## config.mk

```make
export PLATFORM = asap7
export DESIGN_NAME = sincos_tone_sched
export DESIGN_NICKNAME = d
export VERILOG_FILES = /design/src/rtl/sincos_tone_sched.sv
export SDC_FILE = /design/constraint.sdc
export NUM_CORES = 1
export LEC_CHECK = 0
export ABC_AREA = 1
export BUFFER_PORTS_ARGS = -buffer_cell BUFx4_ASAP7_75t_R
export CAP_MARGIN = 20
export CORE_ASPECT_RATIO = 1.2
export CORE_MARGIN = 1
export CORE_UTILIZATION = 60
export CORNER = BC
export CTS_CLUSTER_DIAMETER = 40
export CTS_CLUSTER_SIZE = 20
export DETAILED_ROUTE_END_ITERATION = 12
export GPL_ROUTABILITY_DRIVEN = 1
export PLACE_DENSITY = 0.84
export SLEW_MARGIN = 10
export SYNTH_ARGS = -nofsm -noshare
export SYNTH_HDL_FRONTEND = slang
export SYNTH_SLANG_ARGS = --single-unit
export TNS_END_PERCENT = 50
```

## constraint.sdc

```tcl
# times in ps, capacitances in fF
create_clock -name clk -period 1320 [get_ports clk]
set_input_delay 264 -clock clk [delete_from_list [all_inputs] [get_ports clk]]
set_output_delay 264 -clock clk [all_outputs]
set_load 5 [all_outputs]
```

## src/rtl/sincos_tone_sched.sv

```systemverilog
// Time-shares one CORDIC sin/cos engine between two NCO tone channels and
// emits a combined (sin0 + sin1) / 2 sample per tick.
module sincos_tone_sched #(
  parameter int unsigned TIMEOUT = 64,
  parameter int unsigned PI_Q    = 25736
) (
  input  logic        clk,
  input  logic        rst_n,
  input  logic        sample_tick,
  input  logic        phase_clr,
  input  logic [15:0] ftw0,
  input  logic [15:0] ftw1,
  output logic [15:0] phase,
  output logic        phase_tvalid,
  input  logic [15:0] sin_in,
  input  logic [15:0] cos_in,
  input  logic        sincos_tvalid,
  output logic [15:0] sin0,
  output logic [15:0] sin1,
  output logic [15:0] cos0,
  output logic [15:0] mix,
  output logic        mix_valid,
  output logic        busy,
  output logic        overrun,
  output logic        err
);

  localparam int unsigned TW = $clog2(TIMEOUT + 1);
  localparam logic signed [16:0] PiQ    = 17'(PI_Q);
  localparam logic signed [16:0] TwoPiQ = 17'(2 * PI_Q);
  localparam logic [15:0]        PiQU   = 16'(PI_Q);
  localparam logic [TW-1:0]      TimerLast = TW'(TIMEOUT - 1);

  typedef enum logic [2:0] {StIdle, StIssue0, StIssue1, StWait, StDone} state_e;

  state_e        state_q, state_d;
  logic [15:0]   acc0_q, acc0_d, acc1_q, acc1_d;
  logic [15:0]   sin0_q, sin0_d, sin1_q, sin1_d, cos0_q, cos0_d, mix_q, mix_d;
  logic [TW-1:0] timer_q, timer_d;
  logic          got0_q, got0_d;
  logic          clr_pend_q, clr_pend_d;
  logic          overrun_q, overrun_d, err_q, err_d;
  logic [16:0]   mix_sum;

  // Clamp the increment to pi, add in 17 bits, fold back into [-pi, pi).
  function automatic logic [15:0] acc_step(input logic [15:0] acc, input logic [15:0] ftw);
    logic [15:0]        inc;
    logic signed [16:0] sum;
    inc = (ftw > PiQU) ? PiQU : ftw;
    sum = $signed({acc[15], acc}) + $signed({1'b0, inc});
    if (sum >= PiQ) begin
      sum = sum - TwoPiQ;
    end
    return sum[15:0];
  endfunction

  assign mix_sum = {sin0_q[15], sin0_q} + {sin_in[15], sin_in};

  always_comb begin
    state_d    = state_q;
    acc0_d     = acc0_q;
    acc1_d     = acc1_q;
    sin0_d     = sin0_q;
    sin1_d     = sin1_q;
    cos0_d     = cos0_q;
    mix_d      = mix_q;
    timer_d    = timer_q;
    got0_d     = got0_q;
    clr_pend_d = clr_pend_q | phase_clr;
    overrun_d  = overrun_q | (sample_tick && (state_q != StIdle));
    err_d      = err_q;

    unique case (state_q)
      StIdle: begin
        // Clear lands before a same-cycle tick, so that frame issues phase 0.
        if (clr_pend_q || phase_clr) begin
          acc0_d     = '0;
          acc1_d     = '0;
          clr_pend_d = 1'b0;
        end
        if (sincos_tvalid) err_d = 1'b1;
        if (sample_tick) state_d = StIssue0;
      end
      StIssue0: begin
        acc0_d  = acc_step(acc0_q, ftw0);
        got0_d  = 1'b0;
        state_d = StIssue1;
      end
      StIssue1: begin
        acc1_d  = acc_step(acc1_q, ftw1);
        timer_d = '0;
        got0_d  = 1'b0;
        // A short-latency engine can return channel 0 already here.
        if (sincos_tvalid) begin
          sin0_d = sin_in;
          cos0_d = cos_in;
          got0_d = 1'b1;
        end
        state_d = StWait;
      end
      StWait: begin
        timer_d = timer_q + 1'b1;
        if (sincos_tvalid && got0_q) begin
          sin1_d  = sin_in;
          mix_d   = mix_sum[16:1];
          state_d = StDone;
        end else begin
          if (sincos_tvalid) begin
            sin0_d = sin_in;
            cos0_d = cos_in;
            got0_d = 1'b1;
          end
          if (timer_q == TimerLast) begin
            err_d   = 1'b1;
            state_d = StIdle;
          end
        end
      end
      StDone: begin
        if (sincos_tvalid) err_d = 1'b1;
        state_d = StIdle;
      end
      default: state_d = StIdle;
    endcase
  end

  always_ff @(posedge clk or negedge rst_n) begin
    if (!rst_n) begin
      state_q    <= StIdle;
      acc0_q     <= '0;
      acc1_q     <= '0;
      sin0_q     <= '0;
      sin1_q     <= '0;
      cos0_q     <= '0;
      mix_q      <= '0;
      timer_q    <= '0;
      got0_q     <= 1'b0;
      clr_pend_q <= 1'b0;
      overrun_q  <= 1'b0;
      err_q      <= 1'b0;
    end else begin
      state_q    <= state_d;
      acc0_q     <= acc0_d;
      acc1_q     <= acc1_d;
      sin0_q     <= sin0_d;
      sin1_q     <= sin1_d;
      cos0_q     <= cos0_d;
      mix_q      <= mix_d;
      timer_q    <= timer_d;
      got0_q     <= got0_d;
      clr_pend_q <= clr_pend_d;
      overrun_q  <= overrun_d;
      err_q      <= err_d;
    end
  end

  always_comb begin
    phase        = '0;
    phase_tvalid = 1'b0;
    if (state_q == StIssue0) begin
      phase        = acc0_q;
      phase_tvalid = 1'b1;
    end else if (state_q == StIssue1) begin
      phase        = acc1_q;
      phase_tvalid = 1'b1;
    end
  end

  assign sin0      = sin0_q;
  assign sin1      = sin1_q;
  assign cos0      = cos0_q;
  assign mix       = mix_q;
  assign mix_valid = (state_q == StDone);
  assign busy      = (state_q != StIdle);
  assign overrun   = overrun_q;
  assign err       = err_q;

endmodule

```

==> results of run 1 <==
-- synthesized netlist by cell type (3+ instances only) --
master       number
INVx3             3
DFFASRHQNx1     110
INVx1           228
MAJx2             4
OAI21x1         118
NOR2x2           11
NAND2x1         144
NOR2x1          140
XOR2x2           62
FAx1             11
AO32x1           28
AOI21x1          69
NOR3x1           10
AND3x1           34
AO21x1           86
OR2x2             6
XNOR2x2           8
AO22x1            3
BUFx2            25
NAND3x1          29
NAND2x2          14
AND2x2           27
INVx2             5
OA21x2           11
BUFx6f            6
-- layout make-up --
type	instances	area, sq um
clock buffer	9	0.919
clock inverter	7	1.57
fill	1281	67.4
inverter	236	10.5
multi-input combinational	829	90.6
sequential	110	41.7
tap	124	3.62
tie	110	4.81
timing repair buffer	154	15.8
-- worst max-delay path: stages --
cell,delay (ps)
BUFx4,17
INVx1,13
AO22x1,21
OAI22x1,13
FAx1,19
INVx1,12
FAx1,26
INVx1,13
AO22x1,22
OA22x2,20
FAx1,15
INVx1,16
FAx1,18
INVx1,14
NAND3x1,19
AOI22x1,12
FAx1,27
FAx1,29
OA21x2,20
AO221x1,21
OA21x2,14
FAx1,33
NOR2x1,10
AO21x1,16
-- registers in the layout, indices dropped and copies added, names as in the netlist, 3 cells and up --
signal	count
mix	16
sin1	16
acc1_q	16
state_q	3
timer_q	7
cos0	16
sin0	16
acc0_q	16
-- power breakdown --
part / switching [mW] / internal, mW
clock network: 0.0507 / 0.0221
logic: 0.550 / 0.378
registers: 0.0496 / 0.198
total: 0.650 / 0.598
-- worst paths after layout --
check / cells past startpoint / from / endpoint
worst min-delay path: 2 / overrun / overrun
worst max-delay path: 24 / sin_in[1] / mix[14]
max in group asynchronous: 1 / rst_n / sin0[7]
min in group asynchronous: 1 / rst_n / acc1_q[7]
worst min register to register: 2 / overrun / overrun
worst max register to register: 24 / sin0[0] / mix[14]
-- layer usage --
metal	vias to the layer above	global-route usage	share of wire
M6	0	0	0
M7	-	0	0
M3	642	0.256	0.52
M2	5867	0.254	0.32
M5	0	0.0292	0.027
M4	77	0.0481	0.13
M1	4183	-	-
-- stage by stage --
step                      std cells  instance area [sq um]  utilization
after floorplan                1318                    150            -
after global placement         1562                    167        0.704
after detailed placement       1563                    167        0.705
after CTS                      1579                    169        0.716
after global routing           1579                    169        0.716
final                          1579                    169        0.716
-- cell families after synthesis --
logic type / share of synthesized area
AND/OR/NAND/NOR: 0.282
AO/OA/AOI/OAI: 0.243
buffers and inverters: 0.0917
flip-flops: 0.286
XOR/XNOR: 0.0783
adder cells (fa/ha/maj): 0.0190
other: 0.000300
==> results_dict.tcl, run 1 <==
set metrics [dict create \
    wl_microns 3030 \
    pin_count 154 \
    r2r_setup_slack_ps 824 \
    drc 0 \
    max_cap_viol_count 0 \
    root_buffer "BUFx4" \
    fmax_mhz 1500 \
    yosys.area.top_type_share 0.286 \
    syn_to_final_growth_pct 16.3 \
    hold_viol_final 0 \
    synth-seq-cells 110 \
    place_ws_ps 599 \
    leakage_nw 90.4 \
    core_area_sq_um 237 \
    routed-wl-m3_microns 1580 \
    grt_setup_unrepaired "no" \
    cp-start-kind "primary input" \
    m2_length_microns 983 \
    dr.pass1.iters 4 \
    cts_tree "built" \
    path_class "in -> reg" \
    fp.dieH_microns 19.1 \
    cts_setup_buffers 0 \
    start_util 0.615 \
    ys_top_cells_by_area "DFFASRHQNx1 29%, OAI21x1 9.4%, NAND2x1 8.6%" \
    path_clk_slew_ps 26 \
    gp_congestion 0.592 \
    slew_viol_final 0 \
    status "finished, final reports clean" \
    path_max_fanout 3 \
    syn_area_sq_um 146 \
    netlist_instances 1209 \
    dp_hpwl_microns 2470 \
    clkLatencyLatePin_ps 53 \
    yosysTopAreaCell "DFFASRHQNx1" \
    yosysSeqAreaShare 0.286 \
    ant_nets 0 \
    final-setup-viol-count 0 \
    die_width_microns 16.2 \
    cts_buffers 9 \
    drt_iter0_drc 170 \
    dieArea_sq_um 309 \
    synth_cell_types 38 \
    power_density_nw_per_um2 7370 \
    power_mw 1.25 \
    final_nets 1530 \
    syn_area_per_cell_sq_um 0.121 \
    setup_ws_ps 653 \
    wl_m4_microns 387 \
    h-tree-depth 3 \
    crit_required_ps 1359 \
    grt_pass1_vias 10200 \
    grt_pass1_wl_microns 4850 \
    holdWs_ps 46.7 \
    num_antenna_cells 0 \
    port_buffers 153 \
    cp.arrival_ps 705 \
    row_count 62 \
    overflow 0 \
    skew_ps 5.55 \
    grt_usage 0.121 \
    period_minus_slack_ps 667 \
    final_common_cell "INVx1" \
    timing.setup.tns_ps 0 \
    relSlewSlack 0.216 \
    routed_via_density 6.82 \
    layout.cells.most_common_list "228 x INVx1, 162 x BUFx4, 144 x NAND2x1" \
    synth-main-ff-cell "DFFASRHQNx1" \
    ys_async_sr_fraction 1.00 \
    worst_pin_slew_ps 251 \
    synth_warnings 1 \
    cts-hold-fix-buffers 0 \
    cts_buffer_depth 2 \
    post-route-period-util 0.505 \
    hold_path.class "reg -> reg" \
    peakVddDrop_mv 2.52 \
    crit_path_end_kind "register" \
    dr_total_vias 10800 \
    cts.sinks 110 \
    wl_per_cell_microns 1.92 \
    cts_repair_resize_count 0 \
    drive_above_1_share 0.224 \
    grt_max_degree 111 \
]
(Power assumes the default switching activity.)
==> run 2: changes to the inputs <==
==> constraint.sdc (replaced) <==
# times in ps, capacitances in fF
create_clock -name clk -period 660 [get_ports clk]
set_input_delay 132 -clock clk [delete_from_list [all_inputs] [get_ports clk]]
set_output_delay 132 -clock clk [all_outputs]
set_load 5 [all_outputs]
==> run 2 against run 1 <==
- the run now ends with slew limit unresolved
- worst hold slack improved by 0.57 ps
- die area unchanged
- register-to-register slack got worse by 650 ps
- global-route usage about the same
- sequential share of layout area increased by 0.10 points
- clock skew decreased by 0.61 ps
- cell area decreased by 0.40%
- first-iteration DRC count increased by 9.4%
- final cell count about the same
- via count about the same
- largest cell class unchanged
- flip-flop and latch count unchanged
- critical path type unchanged
- combinational power increased by 99%
==> results_dict.tcl, run 2 (synthesis gave the netlist of run 1 again) <==
set metrics [dict create \
    timing.setup.tns_ps 0 \
    wl_per_cell_microns 1.92 \
    leakage_nw 90.2 \
    peakVddDrop_mv 5.70 \
    final-setup-viol-count 0 \
    switching_power_mw 1.29 \
    fmax_mhz 1890 \
    path_clk_slew_ps 23 \
    power_mw 2.48 \
    drc 0 \
    cts.sinks 110 \
    hold_viol_final 0 \
    final_nets 1531 \
    overflow 0 \
    fin_area_sq_um 169 \
    place_ws_ps 76.7 \
    routed_via_density 6.82 \
    comb_power_share 0.747 \
    port_buffers 153 \
    critPathMaxStageDelay_ps 33 \
    ant_nets 0 \
    cpMaxStageDelayCell "FAx1" \
    start_util 0.615 \
    path_max_fanout 3 \
    cts_repair_resize_count 0 \
    die_width_microns 16.2 \
    violations "slew limit" \
    crit_path_end_kind "register" \
    grt_max_degree 111 \
    grt_usage 0.120 \
    grt_pass1_wl_microns 4870 \
    core_area_sq_um 237 \
    num_antenna_cells 0 \
    worst_pin_slew_ps 408 \
    p_sw_frac 0.518 \
    dp_hpwl_microns 2470 \
    grt_pass1_vias 10200 \
    layout.cells.most_common_list "228 x INVx1, 162 x BUFx4, 144 x NAND2x1" \
    syn_to_final_growth_pct 15.9 \
    root_buffer "BUFx4" \
    status "finished with violations" \
    grt_setup_unrepaired "no" \
    pin_count 154 \
    clkLatencyLatePin_ps 52 \
    post-route-period-util 0.801 \
    h-tree-depth 3 \
    max_cap_viol_count 0 \
    cp-start-kind "primary input" \
    relSlewSlack -0.274 \
    power_density_nw_per_um2 14700 \
    cp_common_cell "FAx1" \
    final_common_cell "INVx1" \
    hold_path.class "reg -> reg" \
    skew_ps 4.94 \
    holdWs_ps 47.2 \
    wl_microns 3030 \
    cts_buffers 9 \
    row_count 62 \
    slew_viol_final 71 \
    cts_buffer_depth 2 \
    dieArea_sq_um 309 \
    seq_power_share 0.200 \
    gp_congestion 0.592 \
    power.internal_mw 1.20 \
    cp.arrival_ps 567 \
    dr.pass1.iters 4 \
    post_dp_cell_area_sq_um 167 \
    pwr-share-clk 0.053 \
    dr_total_vias 10800 \
    period_minus_slack_ps 529 \
    drt_iter0_drc 186 \
    drive_above_1_share 0.225 \
    cts_tree "built" \
    cts-hold-fix-buffers 0 \
    cts_setup_buffers 0 \
    path_cells "BUFx4 > INVx1 > AO22x1 > OAI22x1 > FAx1 > INVx1 > FAx1 > INVx1 > AO22x1 > OA22x2 > FAx1 > INVx1 > FAx1 > INVx1 > NAND3x1 > AOI22x1 > FAx1 > FAx1 > OA21x2 > AO221x1 > OA21x2 > FAx1 > NOR2x1 > AO21x1" \
    setup_ws_ps 131 \
    path_class "in -> reg" \
    crit_required_ps 698 \
    fp.dieH_microns 19.1 \
]
[run 2: changes by cell type in the layout (fill, tap and decap cells not counted)]
cell and change:
INVx5 -1, CKINVDCx5p33 -1, BUFx3 +1, CKINVDCx8 -2, INVx3 +1, BUFx2 +3
[run 2: critical path: cells and delay by family]
kind	cells	cell delay (ps)
buffers and inverters	6	83
AOI/OAI and AO/OA	9	154
adders and majority gates	7	166
and+or+nand+nor	2	29
[run 2: power by group through the flow]
| stage | Sequential, mW | Combinational [mW] | Clock [mW] |
|---|---|---|---|
| 3_3_place_gp | 0.501 | 1.83 | 0 |
| 2_1_floorplan | 0.482 | 1.57 | 0 |
| 3_5_place_dp | 0.502 | 1.85 | 0 |
| 5_1_grt | 0.502 | 1.93 | 0.138 |
| 6_report | 0.496 | 1.85 | 0.131 |
| 4_1_cts | 0.495 | 1.86 | 0.132 |
[run 2: path summary, 6_finish.rpt]
kind | cells after the start | slack (ps) | end | start
max | 24 | 131 | mix[14] | sin_in[1]
min reg2reg | 2 | 47 | err | err
max reg2reg | 24 | 172 | mix[14] | sin0[0]
min in group asynchronous | 1 | 92 | acc1_q[8] | rst_n
min | 2 | 47 | err | err
max in group asynchronous | 1 | 448 | acc1_q[7] | rst_n
[run 2: cell type report]
| cell class | count | area [sq um] |
|---|---|---|
| multi-input combinational | 829 | 90.6 |
| clock inverter | 4 | 0.583 |
| sequential | 110 | 41.7 |
| tap | 124 | 3.62 |
| clock buffer | 12 | 1.14 |
| tie | 110 | 4.81 |
| fill | 1295 | 68.0 |
| inverter | 236 | 10.5 |
| timing repair buffer | 155 | 15.8 |
[run 2: per-layer routing]
metal / GRT usage / vias to the layer above / wire [microns] / share of wire
M6: 0 / 0 / 0 / 0
M3: 0.250 / 636 / 1540 / 0.51
M7: 0 / - / 0 / 0
M1: - / 4184 / - / -
M2: 0.259 / 5881 / 1010 / 0.33
M4: 0.0509 / 77 / 388 / 0.13
M5: 0.0279 / 0 / 89 / 0.029
[run 2: stage by stage]
step / util / instances
CTS: 0.713 / 1580
floorplan: - / 1318
detailed placement: 0.705 / 1564
finish: 0.713 / 1580
global placement: 0.705 / 1563
global route: 0.713 / 1580
==> run 3: changes to the inputs <==
--- a/config.mk
+++ b/config.mk
@@ -5,7 +5,7 @@
 export SDC_FILE = /design/constraint.sdc
 export NUM_CORES = 1
 export LEC_CHECK = 0
-export ABC_AREA = 1
+export ABC_AREA = 0
 export BUFFER_PORTS_ARGS = -buffer_cell BUFx4_ASAP7_75t_R
 export CAP_MARGIN = 20
 export CORE_ASPECT_RATIO = 1.2
==> constraint.sdc (replaced) <==
# times in ps, capacitances in fF
create_clock -name clk -period 530 [get_ports clk]
set_input_delay 106 -clock clk [delete_from_list [all_inputs] [get_ports clk]]
set_output_delay 106 -clock clk [all_outputs]
set_load 5 [all_outputs]
==> run 3 against run 2 <==
- sequential share of layout area is 0.25 points lower
- non-clock buffer count is 21 higher
- critical path depth is 1 lower
- critical path type unchanged
- the run now ends clean
- via count is 10% higher
- synthesized cell count is 3.1% lower
- first-iteration DRC count is 57% higher
- global-route usage is 0.84 points higher
- flip-flop and latch count stayed put
- critical endpoint unchanged
- cell area is 1.0% higher
==> results_dict.tcl, run 3 <==
set metrics [dict create \
    synthTopCellsByCount "158 x INVx1, 116 x AO21x1, 110 x DFFASRHQNx1, 69 x AND2x2, 66 x NOR2x1" \
    r2r_setup_slack_ps 25 \
    dr.pass1.iters 4 \
    slew_viol_final 0 \
    path_max_fanout 3 \
    ant_nets 0 \
    hold_viol_final 0 \
    layout.cells.most_common_list "162 x BUFx4, 158 x INVx1, 116 x AO21x1" \
    synth_cell_types 50 \
    fp.dieH_microns 19.2 \
    dr_total_vias 11900 \
    ys_top_cells_by_area "DFFASRHQNx1 28%, AO21x1 6.9%, INVx1 4.7%" \
    placedCellCount 1509 \
    path_buf_inv 5 \
    start_util 0.610 \
    dp_hpwl_microns 2620 \
    synth-main-ff-cell "DFFASRHQNx1" \
    gp_congestion 0.624 \
    post-route-period-util 0.968 \
    yosysSeqAreaShare 0.282 \
    period_minus_slack_ps 513 \
    crit_required_ps 567 \
    fin_area_sq_um 170 \
    yosysTopAreaCell "DFFASRHQNx1" \
    crit_path_end "mix[14]" \
    yosys.area.top_type_share 0.282 \
    h-tree-depth 3 \
    path_depth 23 \
    fmax_mhz 1950 \
    skew_ps 5.76 \
    cts_repair_resize_count 0 \
    ys_async_sr_fraction 1.00 \
    crit_path_end_kind "register" \
    drt_iter0_drc 292 \
    r2r-start "sin0[0]" \
    core_area_sq_um 242 \
    cp-start-kind "primary input" \
    clkLatencyLatePin_ps 53 \
    die_width_microns 16.3 \
    cp.arrival_ps 550 \
    grt_setup_unrepaired "no" \
    wl_microns 3360 \
    syn_to_final_growth_pct 15.3 \
    cp_top_family "adder cells" \
    hold_path.class "reg -> reg" \
    regToRegEndpoint "mix[14]" \
    grt_usage 0.129 \
    reg2reg_depth 23 \
    final-setup-viol-count 0 \
    yosysMostFrequentCell "INVx1" \
    syn_area_sq_um 148 \
    cts_buffer_depth 2 \
    path_class "in -> reg" \
    max_cap_viol_count 0 \
    root_buffer "BUFx4" \
    drive_above_1_share 0.350 \
    wl_per_cell_microns 2.20 \
    row_count 63 \
    path_cells "BUFx4 > AND2x2 > MAJx2 > MAJx2 > FAx1 > INVx1 > FAx1 > INVx1 > MAJx2 > MAJx2 > FAx1 > INVx1 > FAx1 > INVx1 > MAJx2 > MAJx2 > FAx1 > FAx1 > MAJx2 > MAJx2 > FAx1 > NAND2x1 > OA21x2" \
    cpMaxStageDelayCell "FAx1" \
    power_density_nw_per_um2 17600 \
    grt_pass1_wl_microns 5350 \
    overflow 0 \
    num_antenna_cells 0 \
    final_nets 1476 \
    routed_via_density 7.77 \
    post_dp_cell_area_sq_um 168 \
    cp_common_cell "MAJx2" \
    peakVddDrop_mv 7.22 \
    grt_pass1_vias 10900 \
    critPathMaxStageDelay_ps 34 \
    drc 0 \
    dieArea_sq_um 313 \
    cts_tree "built" \
    syn_area_per_cell_sq_um 0.126 \
    status "finished, final reports clean" \
    final_cells 1527 \
    final_common_cell "BUFx4" \
    port_buffers 153 \
    path_clk_slew_ps 25 \
    synth_warnings 1 \
    relSlewSlack 0.424 \
    critPathLaunch "sin_in[0]" \
    leakage_nw 95.8 \
    netlist_instances 1172 \
    cts.sinks 110 \
    pin_count 154 \
    grt_max_degree 111 \
    synth-seq-cells 110 \
    worst_pin_slew_ps 184 \
    cts_buffers 9 \
]
run 3: cell count changes after synthesis, moves of 44 or more:
cell / before / now
AOI21x1: 69 / 12
INVx1: 228 / 158
NAND2x1: 144 / 63
NOR2x1: 140 / 66
OAI21x1: 118 / 25
OR3x1: 1 / 45
run 3: routing by layer:
metal  global-route usage  wire, microns  vias to the layer above
M6                      0              0                        2
M4                 0.0506            474                       98
M3                  0.270           1700                      911
M5                 0.0248             89                        2
M7                      0              2                        -
M2                  0.283           1090                     6432
M1                      -              -                     4422
run 3: worst register-to-register path: stages, from the launching register on:
cell         delay, ps
DFFASRHQNx1         50
INVx1               11
AND2x2              19
MAJx2               21
MAJx2               21
FAx1                16
INVx1               12
FAx1                21
INVx1               11
MAJx2               21
MAJx2               21
FAx1                15
INVx1               15
FAx1                24
INVx1               11
MAJx2               21
MAJx2               22
FAx1                22
FAx1                27
MAJx2               26
MAJx2               21
FAx1                34
NAND2x1             11
OA21x2              19
run 3: timing repair:
item	4_1_cts	5_1_grt
hold buffers	0	0
setup endpoints to repair	0	1
setup buffers	0	1
run 3: cell type report:
type | count | area [sq um]
Tap cell | 126 | 3.67
Fill cell | 1288 | 72.0
Timing Repair Buffer | 176 | 17.9
Clock inverter | 6 | 1.57
Inverter | 158 | 6.91
Clock buffer | 10 | 0.991
Multi-Input combinational cell | 831 | 92.9
Sequential cell | 110 | 41.7
Tie cell | 110 | 4.81
run 3: cell families (layout without fill, tap and decap cells):
kind of cell	after synthesis	count (layout)	synth area share
XOR/XNOR	63	63	0.0685
other	1	110	0.000296
adder cells (fa/ha/maj)	27	27	0.0294
AO/OA/AOI/OAI	360	360	0.286
buffers and inverters	230	350	0.0893
flip-flops	110	110	0.282
AND/OR/NAND/NOR	381	381	0.245
run 3: worst min path at each step:
stage                    start    endpoint  slack, ps  cells after the start
CTS                 timer_q[2]  timer_q[2]         42                      1
detailed placement  timer_q[2]  timer_q[2]         41                      1
finish              timer_q[2]  timer_q[2]         43                      1
global route        timer_q[2]  timer_q[2]         44                      1
global placement    timer_q[2]  timer_q[2]         42                      1
floorplan           timer_q[2]  timer_q[2]         40                      1
run 3: report_power, final:
part	total, mW	internal, mW	switching (mW)
clock	0.178	0.0560	0.122
combinational	2.17	1.01	1.16
sequential	0.645	0.500	0.145
run 3: metrics by stage:
step / power (mW) / setup slack [ps] / hold slack (ps) / utilization / setup TNS, ps
2_1_floorplan: 2.45 / -18.7 / 39.8 / - / -27.8
3_3_place_gp: 2.78 / -39.9 / 41.6 / 0.691 / -91.7
3_5_place_dp: 2.80 / -46.3 / 41.4 / 0.691 / -118
4_1_cts: 2.98 / 7.06 / 42.3 / 0.701 / 0
5_1_grt: 3.09 / 1.22 / 43.7 / 0.703 / 0
6_report: 2.99 / 17.0 / 42.8 / 0.703 / 0
